**config.mk**
```make
export PLATFORM = asap7
export DESIGN_NAME = alu_regfile_ctrl
export DESIGN_NICKNAME = d
export VERILOG_FILES = /design/src/rtl/alu_regfile_ctrl.sv
export SDC_FILE = /design/constraint.sdc
export NUM_CORES = 1
export LEC_CHECK = 0
export CAP_MARGIN = 20
export CORE_MARGIN = 1
export CORE_UTILIZATION = 60
export CORNER = BC
export DETAILED_ROUTE_END_ITERATION = 6
export DONT_BUFFER_PORTS = 1
export PLACE_DENSITY = 0.78
export RECOVER_POWER = 100
export SLEW_MARGIN = 20
export SYNTH_ARGS = -nofsm -noshare
export SYNTH_HDL_FRONTEND = slang
export SYNTH_SLANG_ARGS = --single-unit
```
**constraint.sdc**
```tcl
# times in ps, capacitances in fF
create_clock -name clk_i -period 284 [get_ports clk_i]
set_input_delay 28.4 -clock clk_i [delete_from_list [all_inputs] [get_ports clk_i]]
set_output_delay 28.4 -clock clk_i [all_outputs]
set_load 2 [all_outputs]
```
**src/rtl/alu_regfile_ctrl.sv**
```systemverilog
`default_nettype none
// ============================================================================
// Module   : alu_regfile_ctrl
// Purpose  : Sequencing stage wrapped around a combinational four-function ALU.
//            It holds an NREG x DATA_W register file and accepts one
//            instruction per handshake. It drives the ALU operand and op
//            ports from registered values. It captures the ALU result and
//            carry-out, then writes the result back to the destination
//            register. Load-immediate instructions write the register file
//            without going through the ALU.
// Ports    : clk_i, rst_ni        clock (rising edge), synchronous active-low reset
//            in_valid_i/in_ready_o instruction handshake
//            in_ld_i, in_op_i      load-immediate select, ALU op (ADD/SUB/AND/OR)
//            in_rd_i/rs1_i/rs2_i   destination / operand A / operand B register
//            in_imm_i              immediate for loads
//            alu_op_o/a_o/b_o      registered ALU drive
//            alu_o_i, alu_cout_i   ALU result and carry-out
//            done_o, wb_data_o     write-back pulse and value
//            carry_flag_o          last arithmetic carry-out
//            zero_flag_o           last ALU result was zero (optional)
//            dbg_addr_i/dbg_data_o combinational register read port
// Config   : define ALU_ZERO_FLAG_EN to add zero_flag_o
// Revision : 1.0 - initial release
// ============================================================================
module alu_regfile_ctrl #(
  parameter int DATA_W = 16,
  parameter int NREG   = 8
) (
  input  logic                      clk_i,
  input  logic                      rst_ni,
  input  logic                      in_valid_i,
  output logic                      in_ready_o,
  input  logic                      in_ld_i,
  input  logic [1:0]                in_op_i,
  input  logic [$clog2(NREG)-1:0]   in_rd_i,
  input  logic [$clog2(NREG)-1:0]   in_rs1_i,
  input  logic [$clog2(NREG)-1:0]   in_rs2_i,
  input  logic [DATA_W-1:0]         in_imm_i,
  output logic [1:0]                alu_op_o,
  output logic [DATA_W-1:0]         alu_a_o,
  output logic [DATA_W-1:0]         alu_b_o,
  input  logic [DATA_W-1:0]         alu_o_i,
  input  logic                      alu_cout_i,
  output logic                      done_o,
  output logic [DATA_W-1:0]         wb_data_o,
  output logic                      carry_flag_o,
`ifdef ALU_ZERO_FLAG_EN
  output logic                      zero_flag_o,
`endif
  input  logic [$clog2(NREG)-1:0]   dbg_addr_i,
  output logic [DATA_W-1:0]         dbg_data_o
);

  localparam int AW = $clog2(NREG);

  localparam logic [1:0] ST_IDLE = 2'd0;
  localparam logic [1:0] ST_EXEC = 2'd1;
  localparam logic [1:0] ST_WB   = 2'd2;

  logic [1:0]        state_q, state_d;
  logic [AW-1:0]     rd_q;
  logic [1:0]        alu_op_q;
  logic [DATA_W-1:0] alu_a_q, alu_b_q;
  logic [DATA_W-1:0] result_q;
  logic              carry_q;
  logic [DATA_W-1:0] regs_q [NREG];
`ifdef ALU_ZERO_FLAG_EN
  logic              zero_q;
`endif

  logic accept;

  // Ready is masked by reset so nothing is accepted while rst_ni is low.
  assign in_ready_o = rst_ni && (state_q == ST_IDLE);
  assign accept     = in_valid_i && in_ready_o;

  always_comb begin
    state_d = state_q;
    case (state_q)
      ST_IDLE: if (accept) state_d = in_ld_i ? ST_WB : ST_EXEC;
      ST_EXEC: state_d = ST_WB;
      ST_WB:   state_d = ST_IDLE;
      default: state_d = ST_IDLE;
    endcase
  end

  always_ff @(posedge clk_i) begin
    if (!rst_ni) begin
      state_q  <= ST_IDLE;
      rd_q     <= '0;
      alu_op_q <= '0;
      alu_a_q  <= '0;
      alu_b_q  <= '0;
      result_q <= '0;
      carry_q  <= 1'b0;
`ifdef ALU_ZERO_FLAG_EN
      zero_q   <= 1'b0;
`endif
      for (int i = 0; i < NREG; i++) regs_q[i] <= '0;
    end else begin
      state_q <= state_d;

      // Operands are sampled from the register file at accept time, so a
      // source equal to the destination sees the pre-write value.
      if (accept) begin
        rd_q <= in_rd_i;
        if (in_ld_i) begin
          result_q <= in_imm_i;
        end else begin
          alu_op_q <= in_op_i;
          alu_a_q  <= regs_q[in_rs1_i];
          alu_b_q  <= regs_q[in_rs2_i];
        end
      end

      if (state_q == ST_EXEC) begin
        result_q <= alu_o_i;
        // Only ADD/SUB (op[1] = 0) produce a meaningful carry.
        if (!alu_op_q[1]) carry_q <= alu_cout_i;
`ifdef ALU_ZERO_FLAG_EN
        zero_q <= (alu_o_i == '0);
`endif
      end

      if (state_q == ST_WB) regs_q[rd_q] <= result_q;
    end
  end

  assign alu_op_o     = alu_op_q;
  assign alu_a_o      = alu_a_q;
  assign alu_b_o      = alu_b_q;
  assign done_o       = (state_q == ST_WB);
  assign wb_data_o    = (state_q == ST_WB) ? result_q : '0;
  assign carry_flag_o = carry_q;
`ifdef ALU_ZERO_FLAG_EN
  assign zero_flag_o  = zero_q;
`endif
  assign dbg_data_o   = regs_q[dbg_addr_i];

endmodule
`default_nettype wire
```
==> out/qor.csv, run 1 <==
stage;metric;value;unit
route;WL/cell;2.89;um
cells_and_area;Post-layout nets;1399;
worst_hold_path;Hold/Removal Path Class;in2reg;
route;post-route ant nets;0;
logic_synthesis;post-synth net total;1449;
cells_and_area;fin area;171;sq um
sta;Final Cycle Share;95.7;%
global_routing;Tot GR Track Use;14.4;%
power;Pwr Density;13200;nW/um^2
power;P_int;1650;uW
logic_synthesis;post-synthesis sequential area ratio;32.0;%
logic_synthesis;Mapped Area;168;sq um
critical_path;arrival time worst endpoint;243;ps
logic_synthesis;post-synthesis cell type count;28;
power;Sw Share;27.1;%
die;row count;61;
power;Seq pwr share;47.0;%
global_routing;gr ovfl total;0;
route;total number of vias;12800;
logic_synthesis;#FFs+latches synth;184;
route;vias per std cell;8.65;
place;Placer Congestion;0.633;
cells_and_area;commonest cells after routing, fill and taps aside;184 x DFFHQNx1, 179 x AO21x1, 147 x OR3x1;
logic_synthesis;top post-synthesis cells by area;DFFHQNx1 32%, AO21x1 9.3%, OA211x2 9.2%, OAI21x1 9.0%, OR3x1 7.7%;
power;Clock Power Share;41.2;%
sta;Setup violations, final;0;
sta;Slew Limit Fails;0;
route;residual DRC count;0;
cells_and_area;commonest non-fill, non-tap cell in the layout;DFFHQNx1;
die;die height;18.7;um
route;DRT Pass-1 Iters;4;
clocking;CTS tree;built;
power;peak supply drop;6.03;mV
logic_synthesis;Mapped Cells;1398;
status;outcome;finished, final reports clean;
clocking;root buf cell;BUFx4;
clocking;CTS clk-pin slew, worst paths;16;ps
cells_and_area;layout cell share with drive strength beyond 1;24.1;%
route;Routed Wire Length;4280;um
cells_and_area;area delta synth->final;2.04;%
job;Max-Cap Viols;0;
place;Port Buffers;0;
clocking;CTS Sinks;184;
die;I/O pins;120;
critical_path;Startpoint Class;register;
sta;setup TNS;0;ps
sta;post-layout minimum cycle time;272;ps
sta;final hold violations;0;
clocking;Max clock buf depth;2;
power;combinational share of power;11.8;%
sta;max frequency;3.68;GHz
clocking;Worst-Skew Late Latency;65;ps
sta;Worst-Margin Slew;248;ps
power;NetSw;612;uW
logic_synthesis;synth warn;1;
critical_path;endpoint type of the worst setup path;output port;
place;DP HPWL;2840;um
logic_synthesis;Synth top area share;32.0;%
place;DP Area;161;sq um
clocking;H-tree levels;4;
critical_path;critical path class;reg2out;
die;initial core utilization;61.1;%
logic_synthesis;Synth Area per Inst;0.120;sq um
sta;slew margin rel.;22.5;%
critical_path;data required time of the worst path;256;ps
critical_path;critical-path maximum fanout;17;
die;die area;351;sq um
sta;RSZ-0062 raised after global routing;false;
power;Pleak;0.111;uW
cells_and_area;number of diodes;0;
global_routing;pin count of the biggest net entering global routing;129;
die;Die X;18.7;um
clocking;post-CTS resize count;0;
clocking;total CTS buffers;17;
die;Core Area;275;sq um
route;DRT iter0 DRCs;425;
logic_synthesis;area leader, netlist;DFFHQNx1;
sta;skew final;5.39;ps
global_routing;number of global-route vias before repair;10900;
clocking;# Post-CTS Setup Buffers;0;
global_routing;first-pass GRT wire length;6220;um
-- power groups by stage --
stage	Sequential, uW	Combinational (uW)	Clock, uW
global placement	1100	234	0
global route	1060	274	963
finish	1060	267	933
floorplan	1050	314	0
detailed placement	1100	236	0
CTS	1060	261	933
-- synth_stat cells (all sizes together) --
| cell | n |
|---|---|
| DFFHQN | 184 |
| AO21 | 179 |
| OR3 | 147 |
| BUF | 137 |
| NAND2 | 136 |
| OA211 | 133 |
| OAI21 | 130 |
| INV | 128 |
| NOR2 | 101 |
| OA21 | 48 |
| OA31 | 32 |
| AND3 | 21 |
| AND2 | 6 |
| AND4 | 5 |
| AND5 | 3 |
| OR4 | 3 |
| OR2 | 2 |
| OR5 | 2 |
| NAND3 | 1 |
-- worst paths after layout --
check / start / end / slack, ps / cells past startpoint
max: state_q[1] / wb_data_o[8] / 12 / 3
min: in_rs2_i[1] / alu_b_o[15] / 0.6 / 3
max reg2reg: state_q[0] / result_q[5] / 41 / 5
min reg2reg: regs_q[3][4] / regs_q[3][4] / 43 / 2
-- per-stage QoR --
| stage | worst slack (ps) | power (uW) | instances | hold slack, ps | util (%) |
|---|---|---|---|---|---|
| floorplan | 114 | 1370 | 1398 | 39.5 | - |
| global route | 5.00 | 2300 | 1482 | 0.141 | 62.3 |
| global placement | 82.6 | 1330 | 1396 | 32.9 | 58.6 |
| detailed placement | 81.6 | 1330 | 1396 | 32.9 | 58.6 |
| CTS | 14.3 | 2260 | 1481 | 0.697 | 62.5 |
| finish | 12.2 | 2260 | 1482 | 0.620 | 62.3 |
-- metal layers --
metal | vias to the layer above | global-route usage [%] | wire length (um)
M3 | 1121 | 27.9 | 1980
M6 | 0 | 0 | 1
M4 | 57 | 5.05 | 697
M2 | 6918 | 35.5 | 1530
M5 | 2 | 2.15 | 63
M1 | 4726 | - | -
M7 | - | 0 | 0
-- kinds of logic after synthesis --
logic type,synth area share (%)
AND/OR/NAND/NOR,23.0
AO/OA/AOI/OAI,34.7
buffers and inverters,10.4
flip-flops,32.0
-- state kept, by name, summed over array words and instances, names as in the netlist --
name,count
regs_q,128
alu_b_o,16
carry_flag_o,1
result_q,16
alu_a_o,16
alu_op_o,2
state_q,2
rd_q,3
-- layout make-up --
type	count	area, sq um
fillers	1390	104
inverters	128	5.67
flip-flops and latches	184	53.7
clock buffers	21	4.75
clock inverters	10	2.19
well taps	122	3.56
multi-input cells	949	96.3
repair buffers	68	5.19
-- worst max-delay path: stages (launching register included) --
cell	delay [ps]
DFFHQNx1	61
INVx4	14
NAND2x1	62
NOR2x1	28
-- repair_timing --
item,CTS,global route
setup endpoints to repair,0,0
endpoints found under the hold margin,56,1
hold buffers,54,1
Note: power is estimated with default switching activity, not from simulation.
==> run 2: changes to the inputs <==
CELL_PAD_IN_SITES_DETAIL_PLACEMENT = 1   (was default)
CELL_PAD_IN_SITES_GLOBAL_PLACEMENT = 1   (was default)
CORE_UTILIZATION = 54   (was 60)
PLACE_DENSITY = default   (was 0.78)
PLACE_DENSITY_LB_ADDON = 0.1   (was default)
==> run 2 against run 1 <==
Effect of this change:
- sequential cell count is the same
- total power shrank 2.5%
- sequential power is essentially flat
- cell area shrank 0.43%
- global-route usage grew 0.29 points
- utilization shrank 7.1 points
- critical path depth is the same
- final cell count grew 0.61%
- clock skew grew 0.17 ps
- worst hold slack gained 2.2 ps
- highest routed layer unchanged
==> out/qor.csv, run 2 (synthesized netlist as in run 1, its figures left out) <==
stage;metric;value;unit
cells_and_area;commonest cells after routing, fill and taps aside;184 x DFFHQNx1, 179 x AO21x1, 147 x OR3x1;
global_routing;Tot GR Track Use;14.7;%
status;outcome;finished, final reports clean;
sta;slew margin rel.;31.8;%
sta;Setup violations, final;0;
clocking;root buf cell;BUFx4;
cells_and_area;max reg flops;128;
die;die height;19.6;um
die;row count;65;
critical_path;critical-path maximum fanout;17;
route;DRT Pass-1 Iters;6;
power;Pwr Density;12900;nW/um^2
route;Routed Wire Length;4760;um
sta;final hold violations;0;
critical_path;crit path from;state_q[1];
place;DP HPWL;3060;um
worst_hold_path;Hold/Removal Path Class;in2reg;
global_routing;gr ovfl total;0;
route;total number of vias;12900;
clocking;post-CTS resize count;0;
route;Max Used Layer;M6;
die;Core Area;309;sq um
global_routing;pin count of the biggest net entering global routing;129;
sta;Final Cycle Share;95.5;%
critical_path;r2r worst-path depth;4;
clocking;Max clock buf depth;2;
clocking;CTS Sinks;184;
cells_and_area;layout cell share with drive strength beyond 1;24.0;%
sta;setup TNS;0;ps
route;WL M2;1840;um
route;WL/cell;3.19;um
cells_and_area;final core occ;55.2;%
sta;skew final;5.55;ps
cells_and_area;Post-layout nets;1400;
sta;Slew Limit Fails;0;
clocking;CTS clk-pin slew, worst paths;17;ps
power;Pleak;0.110;uW
place;Placer Congestion;0.572;
critical_path;setup slack, reg-to-reg;20;ps
critical_path;Startpoint Class;register;
route;routed wl M4;595;um
cells_and_area;area delta synth->final;1.60;%
critical_path;r2r endpoint;alu_a_o[12];
global_routing;number of global-route vias before repair;11400;
route;residual DRC count;0;
die;initial core utilization;54.3;%
cells_and_area;Reg with most FFs;regs_q;
critical_path;endpoint type of the worst setup path;output port;
route;post-route ant nets;0;
job;Max-Cap Viols;0;
clocking;total CTS buffers;17;
place;Port Buffers;0;
place;setup slack at placement;61.2;ps
critical_path;arrival time worst endpoint;243;ps
critical_path;data required time of the worst path;256;ps
sta;post-layout minimum cycle time;271;ps
sta;max frequency;3.69;GHz
clocking;H-tree levels;4;
die;die area;385;sq um
clocking;# Post-CTS Setup Buffers;0;
route;M3 wire length;2260;um
critical_path;Worst setup endpoint;wb_data_o[14];
worst_hold_path;hold_sp;alu_cout_i;
power;peak supply drop;4.21;mV
power;Tot Pwr;2210;uW
route;DRT iter0 DRCs;345;
sta;Worst-Margin Slew;218;ps
clocking;CTS tree;built;
sta;worst setup margin;12.9;ps
cells_and_area;number of diodes;0;
route;vias per std cell;8.67;
critical_path;RR Startpoint;state_q[1];
critical_path;critical path class;reg2out;
clocking;Worst-Skew Late Latency;67;ps
die;Die X;19.6;um
cells_and_area;commonest non-fill, non-tap cell in the layout;DFFHQNx1;
clocking;cts hold-fix bufs;54;
die;I/O pins;120;
global_routing;first-pass GRT wire length;6890;um
sta;RSZ-0062 raised after global routing;false;
[run 2: cell types whose count changed in the layout (fill, tap and decap cells not counted), sizes merged]
| cell | delta |
|---|---|
| INV | +2 |
| BUF | +1 |
| CKINVDC | -2 |
[run 2: critical path: stages, from the launching register on]
cell      delay, ps
DFFHQNx1         61
INVx4            13
NAND2x1          61
NOR2x1           29
[run 2: how the worst min path moves through the flow]
stage                   end  cells past startpoint
5_1_grt        carry_flag_o                      4
4_1_cts        carry_flag_o                      4
2_1_floorplan       rd_q[0]                      1
3_3_place_gp     state_q[1]                      1
6_report       carry_flag_o                      4
3_5_place_dp     state_q[1]                      1
[run 2: metal layers]
layer | global-route usage, % | vias up
M1 | - | 4727
M7 | 0 | -
M6 | 0 | 0
M2 | 34.6 | 7221
M4 | 5.31 | 69
M5 | 2.08 | 4
M3 | 29.5 | 905
[run 2: area by class of cell]
type	count	area (sq um)
flip-flops and latches	184	53.7
multi-input cells	949	96.2
clock inverters	10	1.60
repair buffers	69	5.28
fillers	2233	138
clock buffers	21	4.34
inverters	128	5.66
well taps	130	3.79
[run 2: through the flow]
| step | cell area (sq um) | hold slack [ps] | instances |
|---|---|---|---|
| after global routing | 171 | 1.51 | 1491 |
| after detailed placement | 161 | 33.3 | 1403 |
| after global placement | 161 | 33.1 | 1403 |
| final | 171 | 2.83 | 1491 |
| after floorplan | 168 | 39.5 | 1398 |
| after CTS | 171 | 0.151 | 1488 |
[run 2: report_power, final]
part / switching [uW] / internal, uW / total, uW
clock: 413 / 457 / 870
sequential: 52.5 / 1010 / 1060
combinational: 141 / 132 / 273
==> run 3: changes to the inputs <==
CORE_MARGIN = 2   (was 1)
CORE_UTILIZATION = 50   (was 54)
HOLD_SLACK_MARGIN = 10.0   (was default)
clock period = 310 ps   (was 284 ps; I/O delays follow)
==> run 3 against run 2 <==
Effect of this change:
- sequential power shrank 8%
- die area rose by 29%
- count of clock-buffer cells in the layout rose by 4
- final cell count increased by 1.5%
- worst setup slack better by 19 ps
- largest power group unchanged
- cell area rose by 0.61%
- via count is 2.9% higher
- routed wire length is 8.3% higher
- worst hold slack better by 10 ps
==> out/qor.csv, run 3 (synthesized netlist as in run 1, its figures left out) <==
stage;metric;value;unit
status;outcome;finished, final reports clean;
worst_hold_path;Hold/Removal Path Class;in2reg;
cells_and_area;area delta synth->final;2.22;%
clocking;H-tree levels;4;
clocking;root buf cell;BUFx4;
route;residual DRC count;0;
place;DP Area;161;sq um
route;WL/cell;3.40;um
die;Core Area;330;sq um
power;Pwr Density;11800;nW/um^2
die;die height;22.3;um
route;DRT iter0 DRCs;353;
cells_and_area;fillers;2318;
critical_path;data required time of the worst path;279;ps
job;Max-Cap Viols;0;
clocking;cts hold-fix bufs;75;
cells_and_area;layout cell share with drive strength beyond 1;25.1;%
cells_and_area;commonest non-fill, non-tap cell in the layout;DFFHQNx1;
power;Tot Pwr;2030;uW
route;post-route ant nets;0;
global_routing;first-pass GRT wire length;7300;um
cells_and_area;Reg with most FFs;regs_q;
cells_and_area;final core occ;52.0;%
critical_path;Startpoint Class;input port;
global_routing;Tot GR Track Use;12.0;%
critical_path;critical-path maximum fanout;81;
critical_path;CP max stage delay;70;ps
clocking;CTS clk-pin slew, worst paths;13;ps
global_routing;number of global-route vias before repair;11300;
power;peak supply drop;4.50;mV
cells_and_area;number of diodes;0;
power;Clock Power Share;39.1;%
die;I/O pins;120;
die;die area;498;sq um
sta;Worst-Margin Slew;247;ps
sta;max frequency;3.60;GHz
sta;skew final;4.25;ps
clocking;CTS tree;built;
power;Seq pwr share;48.0;%
critical_path;CP cell instances;INVx1, OA211x2, AO21x1, OA21x2;
sta;final hold violations;0;
sta;setup TNS;0;ps
cells_and_area;Post-layout nets;1421;
cells_and_area;fin area;172;sq um
sta;Final Cycle Share;89.7;%
power;combinational share of power;12.9;%
clocking;Max clock buf depth;2;
critical_path;critical path class;in2out;
die;initial core utilization;50.8;%
sta;WHS;12.9;ps
clocking;Worst-Skew Late Latency;65;ps
critical_path;CP delay by family, top;compound AO/OA/AOI/OAI gates;
clocking;total CTS buffers;17;
sta;post-layout minimum cycle time;278;ps
clocking;CTS Sinks;184;
place;Placer Congestion;0.586;
power;NetSw;525;uW
clocking;# Post-CTS Setup Buffers;0;
cells_and_area;commonest cells after routing, fill and taps aside;184 x DFFHQNx1, 179 x AO21x1, 147 x OR3x1;
sta;RSZ-0062 raised after global routing;false;
power;Sw Share;25.9;%
cells_and_area;max reg flops;128;
route;total number of vias;13300;
die;Die X;22.3;um
sta;Setup violations, final;0;
place;Port Buffers;0;
clocking;post-CTS resize count;0;
place;DP HPWL;3380;um
route;DRT Pass-1 Iters;4;
route;vias per std cell;8.78;
route;Routed Wire Length;5150;um
critical_path;Slowest-stage cell, CP;INVx1;
critical_path;Worst Path Buf+Inv;1;
global_routing;gr ovfl total;0;
power;Pleak;0.111;uW
sta;slew margin rel.;22.8;%
sta;Slew Limit Fails;0;
die;row count;67;
power;P_int;1500;uW
global_routing;pin count of the biggest net entering global routing;129;
critical_path;endpoint type of the worst setup path;output port;
critical_path;arrival time worst endpoint;247;ps
-- run 3: changes by cell type in the layout (fill, tap and decap cells not counted), sizes merged --
cell / delta
CKINVDC: -3
INV: -3
BUF: +25
-- run 3: power groups by stage --
stage	clock network [uW]	logic (uW)	registers [uW]
after floorplan	0	288	964
after global placement	0	224	1000
after detailed placement	0	225	1000
after CTS	794	256	975
after global routing	823	270	974
final	791	261	974
-- run 3: worst paths after layout --
| check | start | endpoint | slack (ps) | cells after the start |
|---|---|---|---|---|
| min reg2reg | regs_q[0][15] | regs_q[0][15] | 43 | 2 |
| max | dbg_addr_i[0] | dbg_data_o[9] | 32 | 4 |
| min | in_rs2_i[1] | alu_b_o[13] | 13 | 4 |
| max reg2reg | state_q[0] | result_q[11] | 52 | 6 |
-- run 3: layer usage --
layer	GRT usage (%)	vias to the layer above	wire (um)
M7	0	-	0
M6	0.195	0	9
M5	2.50	10	130
M4	5.88	92	714
M3	23.0	900	2360
M2	26.9	7526	1940
M1	-	4767	-
-- run 3: area by class of cell --
type / instances / area, sq um / share of cell area, %
clock buffer: 25 / 4.93 / 2.87
clock inverter: 4 / 0.335 / 0.195
inverter: 128 / 5.66 / 3.30
multi-input combinational: 949 / 96.3 / 56.1
sequential: 184 / 53.7 / 31.3
tap: 134 / 3.91 / 2.28
timing repair buffer: 90 / 6.81 / 3.97
-- run 3: metrics by stage --
step / worst slack, ps / cells
after global routing: 25.7 / 1514
after detailed placement: 85.3 / 1407
after global placement: 97.1 / 1407
after floorplan: 135 / 1398
final: 32.0 / 1514
after CTS: 31.9 / 1511
-- run 3: worst min-delay path, delay by kind of cell --
| family | cells | cell delay (ps) |
|---|---|---|
| compound gates | 3 | 43 |
| simple gates | 1 | 8 |
